===== src/rtl/if_id_stage.sv =====
// if_id_stage: elastic IF/ID pipeline register for the pipelined MIPS core.
// A main entry drives the decode-side outputs directly and a skid entry
// absorbs the one beat that can arrive after decode stalls, so in_ready can
// come straight from a flop while still sustaining one beat per cycle.
// A synchronous flush squashes both entries on a branch/jump redirect.
// Optional feature macro: IF_ID_BUBBLE_COUNT_EN adds the bubble_count port,
// a saturating count of cycles where decode was ready but no beat was valid.
module if_id_stage #(
  parameter int DATA_WIDTH = 32,
  parameter int PC_WIDTH   = 32
) (
  input  logic                  clk,
  input  logic                  reset,
  input  logic                  flush,
  input  logic                  in_valid,
  output logic                  in_ready,
  input  logic [PC_WIDTH-1:0]   in_pc,
  input  logic [DATA_WIDTH-1:0] in_instr,
  output logic                  out_valid,
  input  logic                  out_ready,
  output logic [PC_WIDTH-1:0]   out_pc,
  output logic [DATA_WIDTH-1:0] out_instr
`ifdef IF_ID_BUBBLE_COUNT_EN
  ,
  output logic [15:0]           bubble_count
`endif
);

  logic                  main_v_q, main_v_d;
  logic [PC_WIDTH-1:0]   main_pc_q, main_pc_d;
  logic [DATA_WIDTH-1:0] main_instr_q, main_instr_d;
  logic                  skid_v_q, skid_v_d;
  logic [PC_WIDTH-1:0]   skid_pc_q, skid_pc_d;
  logic [DATA_WIDTH-1:0] skid_instr_q, skid_instr_d;

  logic accept_s;
  logic consume_s;

  // Handshake qualifiers; in_ready is taken from the skid flop only.
  always_comb begin
    in_ready  = !skid_v_q;
    accept_s  = in_valid && !skid_v_q;
    consume_s = main_v_q && out_ready;
  end

  // Next-state of the two entries, evaluated in priority order: flush,
  // main free (empty or drained this cycle), main stalled.
  always_comb begin
    main_v_d     = main_v_q;
    main_pc_d    = main_pc_q;
    main_instr_d = main_instr_q;
    skid_v_d     = skid_v_q;
    skid_pc_d    = skid_pc_q;
    skid_instr_d = skid_instr_q;
    if (flush) begin
      // Squash everything; the beat offered this cycle is dropped too.
      main_v_d = 1'b0;
      skid_v_d = 1'b0;
    end else if (!main_v_q || consume_s) begin
      if (skid_v_q) begin
        // Older skid beat moves up first to keep FIFO order.
        main_v_d     = 1'b1;
        main_pc_d    = skid_pc_q;
        main_instr_d = skid_instr_q;
        if (accept_s) begin
          skid_v_d     = 1'b1;
          skid_pc_d    = in_pc;
          skid_instr_d = in_instr;
        end else begin
          skid_v_d = 1'b0;
        end
      end else if (accept_s) begin
        main_v_d     = 1'b1;
        main_pc_d    = in_pc;
        main_instr_d = in_instr;
        skid_v_d     = 1'b0;
      end else begin
        main_v_d = 1'b0;
        skid_v_d = 1'b0;
      end
    end else begin
      // Main is stalled: a newly accepted beat parks in the skid entry.
      if (accept_s) begin
        skid_v_d     = 1'b1;
        skid_pc_d    = in_pc;
        skid_instr_d = in_instr;
      end else begin
        skid_v_d = skid_v_q;
      end
    end
  end

  // Entry registers; reset clears valids and data so outputs read zero.
  always_ff @(posedge clk or negedge reset) begin
    if (!reset) begin
      main_v_q     <= 1'b0;
      main_pc_q    <= {PC_WIDTH{1'b0}};
      main_instr_q <= {DATA_WIDTH{1'b0}};
      skid_v_q     <= 1'b0;
      skid_pc_q    <= {PC_WIDTH{1'b0}};
      skid_instr_q <= {DATA_WIDTH{1'b0}};
    end else begin
      main_v_q     <= main_v_d;
      main_pc_q    <= main_pc_d;
      main_instr_q <= main_instr_d;
      skid_v_q     <= skid_v_d;
      skid_pc_q    <= skid_pc_d;
      skid_instr_q <= skid_instr_d;
    end
  end

  // Decode side sees the main entry directly.
  always_comb begin
    out_valid = main_v_q;
    out_pc    = main_pc_q;
    out_instr = main_instr_q;
  end

`ifdef IF_ID_BUBBLE_COUNT_EN
  logic [15:0] bubble_q, bubble_d;

  // Count decode-ready-but-idle cycles, saturating; flush does not clear it.
  always_comb begin
    if (out_ready && !main_v_q && (bubble_q != 16'hFFFF)) begin
      bubble_d = bubble_q + 16'd1;
    end else begin
      bubble_d = bubble_q;
    end
  end

  // Bubble counter register, cleared only by reset.
  always_ff @(posedge clk or negedge reset) begin
    if (!reset) begin
      bubble_q <= 16'd0;
    end else begin
      bubble_q <= bubble_d;
    end
  end

  // Counter is exported from its flop.
  always_comb begin
    bubble_count = bubble_q;
  end
`endif

endmodule

===== config.mk =====
export PLATFORM = asap7
export DESIGN_NAME = if_id_stage
export DESIGN_NICKNAME = d
export VERILOG_FILES = /design/src/rtl/if_id_stage.sv
export SDC_FILE = /design/constraint.sdc
export NUM_CORES = 1
export LEC_CHECK = 0
export BUFFER_PORTS_ARGS = -buffer_cell BUFx2_ASAP7_75t_R
export CORE_MARGIN = 1.2
export CORE_UTILIZATION = 43
export CORNER = BC
export DETAILED_ROUTE_END_ITERATION = 10
export PLACE_DENSITY_LB_ADDON = 0.25
export SLEW_MARGIN = 5
export SYNTH_ARGS = -nofsm -noshare
export SYNTH_HDL_FRONTEND = slang
export SYNTH_SLANG_ARGS = --single-unit

===== constraint.sdc =====
# times in ps, capacitances in fF
create_clock -name clk -period 176 [get_ports clk]
set_clock_uncertainty 5 [all_clocks]
set_input_delay 17.6 -clock clk [delete_from_list [all_inputs] [get_ports clk]]
set_output_delay 17.6 -clock clk [all_outputs]
set_load 1 [all_outputs]

==> qor.yml, run 1 <==
status:
  run_status: "finished with violations"
  violations: "negative setup slack"
worst_setup_path:
  rrSetupSlack_ps: -11
  cp-end-kind: "flip-flop"
  required_ps: 216
  worstSetupStartpointType: "flip-flop"
  cp_max_fo: 36
  worstSetupPathType: "reg -> reg"
  crit_arrival_ps: 227
route:
  drtPass1Iterations: 4
  wl_per_cell_um: 1.84
  drt-initial-drc-count: 176
  via_per_inst: 6.23
  routed-via-count: 7506
  drt-total-wl_um: 2220
  ant_nets: 0
  drc: 0
pwr:
  ir_worst_vdd_v: 0.00818
  cellPowerDensity_nw_per_um2: 26500
  finalPower_mw: 3.61
  power_leakage_nw: 76.3
logic_synthesis:
  synth_area_um2: 88.3
  avgSynthCellArea_um2: 0.155
  ys_seq_elements: 130
  ys_types: 17
  synth_warnings: 1
  postSynthCellCount: 569
  yosysSeqAreaShare_pct: 55.8
floorplan:
  dieArea_um2: 280
  row_count: 52
  start_util_pct: 44.1
  die_y_um: 16.7
  coreArea_um2: 200
  die_w_um: 16.7
  pin_count: 135
finish:
  syn_to_final_growth_pct: 54.7
  drive_gt1_share_pct: 49.2
  fillers: 891
  nets: 1159
  antenna_cells: 0
  fin_util_pct: 68.2
timing:
  timing.final.crit_share_pct: 106
  grt_setup_unrepaired: "true"
  finalWorstSetupSlack_ps: -11.0
  finalSetupViolations: 113
  min_period_ps: 187
  slew_viol_final: 0
  max_slew.worst_pin.slew_ps: 103
  fmax_mhz: 5350
  hold_viol_final: 0
  relSlewSlack_pct: 67.9
  tns_ps: -531
clock_network:
  cts_root_buf: "BUFx4"
  cts_buffer_depth: 2
  clock-sinks: 130
  cts_tree: "built"
  clk_latency_ps: 61
  cts_inserted_buffers: 17
  htreeDepth: 4
  clk_pin_slew_ps: 12
global_route:
  gr-total-overflow: 0
  track_usage_pct: 9.14
  grt_pass1_wl_um: 3370
  grt_pass1_vias: 6921
  grt_start_max_net_pins: 47
min_path:
  hold_path.class: "in -> reg"
placement:
  gp_congestion: 0.532
  portBuffers: 134
  hpwl_um: 1350
run:
  drv_cap: 0
[final cells by class]
| type | count | area [um^2] | share of cell area (%) |
|---|---|---|---|
| Clock inverter | 3 | 0.219 | 0.160 |
| Clock buffer | 27 | 4.83 | 3.53 |
| Sequential cell | 130 | 49.3 | 36.1 |
| Tie cell | 130 | 5.69 | 4.16 |
| Tap cell | 104 | 3.03 | 2.22 |
| Inverter | 68 | 2.97 | 2.18 |
| Multi-Input combinational cell | 328 | 34.4 | 25.1 |
| Timing Repair Buffer | 415 | 36.2 | 26.5 |
[layout by cell type, fill, tap and decap left out, types with 2 or more instances in the layout]
cell type / n
BUFx12f: 17
BUFx3: 12
INVx3: 3
OA211x2: 65
BUFx8: 4
INVx1: 68
AO21x1: 65
NOR2x1: 36
BUFx10: 16
BUFx2: 362
AOI21x1: 64
BUFx4: 3
NOR2x2: 29
BUFx16f: 2
TIEHIx1: 130
DFFASRHQNx1: 130
NAND2x1: 64
BUFx6f: 22
BUFx12: 2
[timing repair]
action,CTS,global route
cloned,5,10
resized for setup,30,61
setup buffers,6,7
hold endpoints to repair,192,27
pin swaps,10,20
endpoints found under the setup margin,32,120
hold buffers,193,33
[state kept, by name, indices dropped and copies added, names as in the netlist]
name / flops
out_instr: 32
out_pc: 32
out_valid: 1
skid_instr_q: 32
skid_pc_q: 32
skid_v_q: 1
[synthesized netlist by cell type (all sizes together)]
library cell	instances	area [um^2]
AND2	1	0.0875
OR2	1	0.0875
DFFASRHQN	130	49.3
NAND2	64	5.60
AO21	65	5.69
NOR2	65	5.74
AOI211	1	0.175
AOI21	64	7.46
OR3	1	0.0875
BUF	42	3.38
TIEHI	1	0.0437
INV	68	2.97
OA211	65	7.58
AND4	1	0.102
[critical path, stage by stage (launching register included)]
cell	delay, ps
DFFASRHQNx1	46
BUFx3	16
AOI211x1	20
BUFx6f	24
OA211x2	38
AOI21x1	9
[stage by stage]
stage / setup slack (ps) / instances / area [um^2] / hold WS (ps)
6_report: -11.0 / 1205 / 137 / 1.73
5_1_grt: -10.5 / 1205 / 137 / 0.0623
4_1_cts: -8.93 / 1155 / 129 / -13.0
3_5_place_dp: -2.32 / 921 / 107 / 27.1
3_3_place_gp: 2.12 / 921 / 107 / 27.7
2_1_floorplan: -0.804 / 698 / 93.9 / -4.30
[final timing paths]
kind,start,to,cells after the start
max reg2reg,skid_v_q,out_pc[18],5
min,in_pc[14],skid_pc_q[14],5
min reg2reg,out_instr[28],out_instr[28],1
max in group asynchronous,reset,out_instr[11],5
min in group asynchronous,reset,out_pc[24],5
max,skid_v_q,out_pc[18],5
[kinds of logic after synthesis]
kind of cell / Yosys count / share of synthesized area (%)
buffers and inverters: 110 / 7.20
other: 1 / 0.0495
AO/OA/AOI/OAI: 195 / 23.7
AND/OR/NAND/NOR: 133 / 13.3
flip-flops: 130 / 55.8
[report_power, final]
| group | internal (mW) | switching [mW] |
|---|---|---|
| clock network | 0.749 | 0.432 |
| logic | 0.519 | 0.370 |
| registers | 1.33 | 0.217 |
[layer usage]
metal  wire length (um)  global-route usage (%)  up-vias
M1                    -                       -     2781
M4                  217                    2.56       82
M7                    0                       0        -
M3                 1140                    19.3      517
M2                  788                    19.9     4126
M6                    0                       0        0
M5                   74                    2.82        0
Note: power is estimated with default switching activity, not from simulation.
==> inputs of run 2 (changes only) <==
--- a/config.mk
+++ b/config.mk
@@ -11,6 +11,7 @@
 export CORNER = BC
 export DETAILED_ROUTE_END_ITERATION = 10
 export PLACE_DENSITY_LB_ADDON = 0.25
+export SETUP_SLACK_MARGIN = 10.0
 export SLEW_MARGIN = 5
 export SYNTH_ARGS = -nofsm -noshare
 export SYNTH_HDL_FRONTEND = slang
==> run 2 against run 1 <==
Net effect:
- the flow still finishes with violations (negative setup slack)
- non-clock buffer count grew 41
- cell count grew 3.5%
- highest routed layer unchanged
- combinational power grew 6.7%
- sequential share of layout area shrank 1.9 points
- clock power grew 8%
- power grew 5.2%
==> qor.yml, run 2 (same netlist as run 1, synthesis figures left out) <==
floorplan:
  die_y_um: 16.7
  dieArea_um2: 280
  pin_count: 135
  row_count: 52
  start_util_pct: 44.1
  die_w_um: 16.7
  coreArea_um2: 200
placement:
  portBuffers: 134
  dp.cells: 927
  dpl_cell_area_um2: 108
  hpwl_um: 1390
  gp_congestion: 0.548
timing:
  timing.final.crit_share_pct: 111
  fmax_mhz: 5140
  min_period_ps: 195
  finalSetupViolations: 128
  slew_viol_final: 0
  hold_viol_final: 0
  max_slew.worst_pin.slew_ps: 101
  finalWorstSetupSlack_ps: -18.7
  relSlewSlack_pct: 68.3
  tns_ps: -1656
  grt_setup_unrepaired: "true"
finish:
  fillers: 854
  antenna_cells: 0
  fin_area_um2: 144
  layout_common_cells: "BUFx2, DFFASRHQNx1, TIEHIx1"
  drive_gt1_share_pct: 54.5
  nets: 1200
  syn_to_final_growth_pct: 63.2
  layout_commonest_cell: "BUFx2"
  finalNonFillerCells: 1247
route:
  wl_m4_um: 245
  drt-initial-drc-count: 146
  drc: 0
  ant_nets: 0
  drtPass1Iterations: 4
  via_per_inst: 6.32
  route.m3.wl_um: 1270
  routed-via-count: 7884
  drt-total-wl_um: 2450
  wl_m2_um: 853
  wl_per_cell_um: 1.96
worst_setup_path:
  worstSetupStartpointType: "flip-flop"
  crit_arrival_ps: 236
  cp-end-kind: "flip-flop"
  worstPathCellList: "BUFx3 > BUFx6f > AND4x2 > BUFx3 > BUFx6f > BUFx12f > AO21x1"
  crit_path_max_incr_delay_ps: 43
  critPathSlowestCell: "DFFASRHQNx1"
  cp_max_fo: 7
  cp.buffers_inverters: 5
  worstSetupPathType: "reg -> reg"
  required_ps: 217
  cp_top_family: "buffers and inverters"
clock_network:
  cts_inserted_buffers: 17
  cts_root_buf: "BUFx4"
  clock-sinks: 130
  clk_latency_ps: 62
  cts_buffer_depth: 2
  htreeDepth: 4
  cts_tree: "built"
  clk_pin_slew_ps: 11
pwr:
  cellPowerDensity_nw_per_um2: 26400
  ir_worst_vdd_v: 0.00837
  power_leakage_nw: 85.5
  finalPower_mw: 3.80
run:
  drv_cap: 0
status:
  violations: "negative setup slack"
  run_status: "finished with violations"
min_path:
  hold_path.class: "in -> reg"
global_route:
  gr-total-overflow: 0
  grt_pass1_wl_um: 3650
  track_usage_pct: 10.1
  grt_start_max_net_pins: 30
  grt_pass1_vias: 7378
## run 2: metal layers
| layer | GRT usage (%) | part of all wire [%] |
|---|---|---|
| M2 | 22.3 | 35 |
| M3 | 21.1 | 52 |
| M4 | 3.17 | 10 |
| M5 | 2.87 | 3.4 |
| M6 | 0 | 0 |
| M7 | 0 | 0 |
## run 2: path summary, 6_finish.rpt
| check | start | to | slack [ps] | cells past startpoint |
|---|---|---|---|---|
| max in group asynchronous | reset | skid_instr_q[8] | 114 | 5 |
| setup reg to reg | skid_v_q | skid_pc_q[23] | -19 | 7 |
| setup / recovery | skid_v_q | skid_pc_q[23] | -19 | 7 |
| hold reg to reg | out_instr[17] | out_instr[17] | 34 | 1 |
| min in group asynchronous | reset | out_pc[19] | 4 | 5 |
| hold / removal | in_instr[28] | skid_instr_q[28] | 1 | 5 |
## run 2: tightest hold or removal path, delay by kind of cell
kind	cells	cell delay, ps
buffers and inverters	4	47
AOI/OAI and AO/OA	1	14
## run 2: power breakdown
part | leakage [nW] | switching, mW | internal [mW]
sequential | 15.6 | 0.247 | 1.33
clock | 5.10 | 0.433 | 0.845
combinational | 64.8 | 0.388 | 0.561
total | 85.5 | 1.07 | 2.73
## run 2: what timing repair did
item | CTS | global route
endpoints found under the hold margin | 181 | 35
cloned | 23 | 3
setup endpoints to repair | 122 | 129
pin swaps | 39 | 24
setup buffers | 16 | 3
resized for setup | 137 | 35
hold buffers | 200 | 45
## run 2: cell type report
class	count	area (um^2)	area share [%]
tap	104	3.03	2.10
clock buffer	30	5.47	3.79
clock inverter	1	0.0729	0.0506
multi-input combinational	328	36.6	25.4
sequential	130	49.3	34.2
timing repair buffer	456	41.0	28.4
tie	130	5.69	3.95
inverter	68	2.97	2.06
## run 2: per-stage QoR
step / hold slack [ps] / worst slack (ps) / util (%)
floorplan: -4.30 / -0.804 / -
global route: -0.202 / -20.6 / 72.0
detailed placement: 26.2 / 3.86 / 53.8
global placement: 25.9 / 6.91 / 53.8
CTS: -12.3 / -13.5 / 69.2
finish: 1.48 / -18.7 / 72.0
==> inputs of run 3 (changes only) <==
--- a/config.mk
+++ b/config.mk
@@ -6,11 +6,13 @@
 export NUM_CORES = 1
 export LEC_CHECK = 0
 export BUFFER_PORTS_ARGS = -buffer_cell BUFx2_ASAP7_75t_R
+export CAP_MARGIN = 40
 export CORE_MARGIN = 1.2
 export CORE_UTILIZATION = 43
 export CORNER = BC
 export DETAILED_ROUTE_END_ITERATION = 10
 export PLACE_DENSITY_LB_ADDON = 0.25
+export RECOVER_POWER = 100
 export SETUP_SLACK_MARGIN = 10.0
 export SLEW_MARGIN = 5
 export SYNTH_ARGS = -nofsm -noshare
==> run 3 against run 2 <==
Net effect:
- the flow still finishes with violations (negative setup slack)
- sequential power barely moved
- flip-flop and latch count did not move
- power fell by 0.11%
- first-iteration DRC count fell by 12%
- utilization fell by 0.20 points
- via count rose by 0.56%
- count of clock-buffer cells in the layout did not move
- maximum frequency fell by 0.11%
- register-to-register slack barely moved
- die area did not move
- global-route usage did not move
- clock power barely moved
==> qor.yml, run 3 (same netlist as run 1, synthesis figures left out) <==
status:
  run_status: "finished with violations"
  violations: "negative setup slack"
clock_network:
  cts_tree: "built"
  clock-sinks: 130
  cts_inserted_buffers: 17
  cts_buffer_depth: 2
  htreeDepth: 4
  clk_pin_slew_ps: 11
  clk_latency_ps: 62
  cts_root_buf: "BUFx4"
worst_setup_path:
  crit_path_max_incr_delay_ps: 43
  worstPathCellList: "BUFx3 > BUFx6f > AND4x2 > BUFx3 > BUFx6f > BUFx12f > AO21x1"
  cp_top_family: "buffers and inverters"
  r2r_cells: 7
  cp_max_fo: 7
  critPathSlowestCell: "DFFASRHQNx1"
  cp-end-kind: "flip-flop"
  path_depth: 7
  rrSetupSlack_ps: -19
  critPathCapture: "skid_pc_q[23]"
  cp.buffers_inverters: 5
  r2r_start: "skid_v_q"
  crit_arrival_ps: 236
  timing.rr.end: "skid_pc_q[23]"
  worstSetupStartpointType: "flip-flop"
  required_ps: 217
  crit_path_start: "skid_v_q"
  worstSetupPathType: "reg -> reg"
floorplan:
  dieArea_um2: 280
  pin_count: 135
  die_w_um: 16.7
  coreArea_um2: 200
  start_util_pct: 44.1
  die_y_um: 16.7
  row_count: 52
run:
  drv_cap: 0
pwr:
  cellPowerDensity_nw_per_um2: 26400
  clkPwrFrac_pct: 33.7
  p_comb_share_pct: 24.9
  switchingPower_mw: 1.07
  ir_worst_vdd_v: 0.00834
  power_leakage_nw: 85.0
  p_int_mw: 2.73
  finalPower_mw: 3.80
  p_sw_share_pct: 28.1
  seqPwrFrac_pct: 41.5
timing:
  fmax_mhz: 5130
  relSlewSlack_pct: 68.3
  min_period_ps: 195
  finalWorstSetupSlack_ps: -18.9
  timing.final.crit_share_pct: 111
  grt_setup_unrepaired: "true"
  hold_viol_final: 0
  slew_viol_final: 0
  finalSetupViolations: 128
  max_slew.worst_pin.slew_ps: 101
global_route:
  gr-total-overflow: 0
  grt_pass1_wl_um: 3650
  grt_start_max_net_pins: 30
  track_usage_pct: 10.1
  grt_pass1_vias: 7378
placement:
  portBuffers: 134
  dpl_cell_area_um2: 108
  gp_congestion: 0.548
  dp_worst_setup_slack_ps: 3.86
  dp.cells: 927
  hpwl_um: 1390
route:
  route.m3.wl_um: 1270
  wl_per_cell_um: 1.97
  drt-total-wl_um: 2450
  ant_nets: 0
  drtPass1Iterations: 4
  wl_m2_um: 848
  routed-via-count: 7928
  drt-initial-drc-count: 128
  via_per_inst: 6.36
  drc: 0
  wl_m4_um: 252
finish:
  nets: 1200
  drive_gt1_share_pct: 54.5
  syn_to_final_growth_pct: 62.7
  fin_area_um2: 144
  layout_common_cells: "BUFx2, DFFASRHQNx1, TIEHIx1"
  finalNonFillerCells: 1247
  antenna_cells: 0
  layout_commonest_cell: "BUFx2"
min_path:
  hold_path.class: "in -> reg"
==> run 3: how the worst min path moves through the flow <==
| stage | cells past startpoint | end | slack (ps) | start |
|---|---|---|---|---|
| 5_1_grt | 5 | skid_instr_q[24] | -0.2 | in_instr[24] |
| 2_1_floorplan | 0 | out_instr[0] | -4 | reset |
| 4_1_cts | 4 | skid_pc_q[3] | -12 | in_pc[3] |
| 6_report | 5 | skid_instr_q[28] | 1 | in_instr[28] |
| 3_5_place_dp | 1 | out_instr[0] | 26 | reset |
| 3_3_place_gp | 1 | out_instr[0] | 26 | reset |
==> run 3: final cells by class <==
type,instances,area [um^2]
Fill cell,859,56.5
Sequential cell,130,49.3
Timing Repair Buffer,456,40.5
Multi-Input combinational cell,328,36.6
Tie cell,130,5.69
Clock buffer,30,5.47
Tap cell,104,3.03
Inverter,68,2.97
Clock inverter,1,0.0729
==> run 3: power by group through the flow <==
stage | Sequential [mW] | Clock (mW) | Combinational, mW
3_5_place_dp | 1.54 | 0 | 0.709
3_3_place_gp | 1.53 | 0 | 0.697
4_1_cts | 1.56 | 1.28 | 0.893
2_1_floorplan | 1.51 | 0 | 0.478
6_report | 1.58 | 1.28 | 0.945
5_1_grt | 1.59 | 1.32 | 0.988
==> run 3: tightest hold or removal path, cell delays in order <==
cell and delay (ps):
BUFx2 10, BUFx2 12, BUFx2 12, BUFx2 13
AO21x1 14
==> run 3: per-stage QoR <==
stage          hold WS (ps)  setup TNS, ps  utilization (%)
6_report               1.45          -1632             71.8
4_1_cts               -12.3           -842             69.2
2_1_floorplan         -4.30          -48.3                -
3_3_place_gp           25.9              0             53.8
5_1_grt              -0.202          -2050             71.8
3_5_place_dp           26.2              0             53.8
==> run 3: repair_timing <==
action	CTS	global route
cloned	23	3
setup endpoints to repair	122	129
hold buffers	200	45
pin swaps	39	24
setup buffers	16	3
hold endpoints to repair	181	35
gates resized for setup	137	35
==> run 3: routing by layer <==
| metal | vias up | track usage (%) | part of all wire, % |
|---|---|---|---|
| M7 | - | 0 | 0 |
| M6 | 0 | 0 | 0 |
| M5 | 0 | 2.87 | 3.4 |
| M4 | 93 | 3.17 | 10 |
| M3 | 626 | 21.1 | 52 |
| M2 | 4345 | 22.3 | 35 |
| M1 | 2864 | - | - |
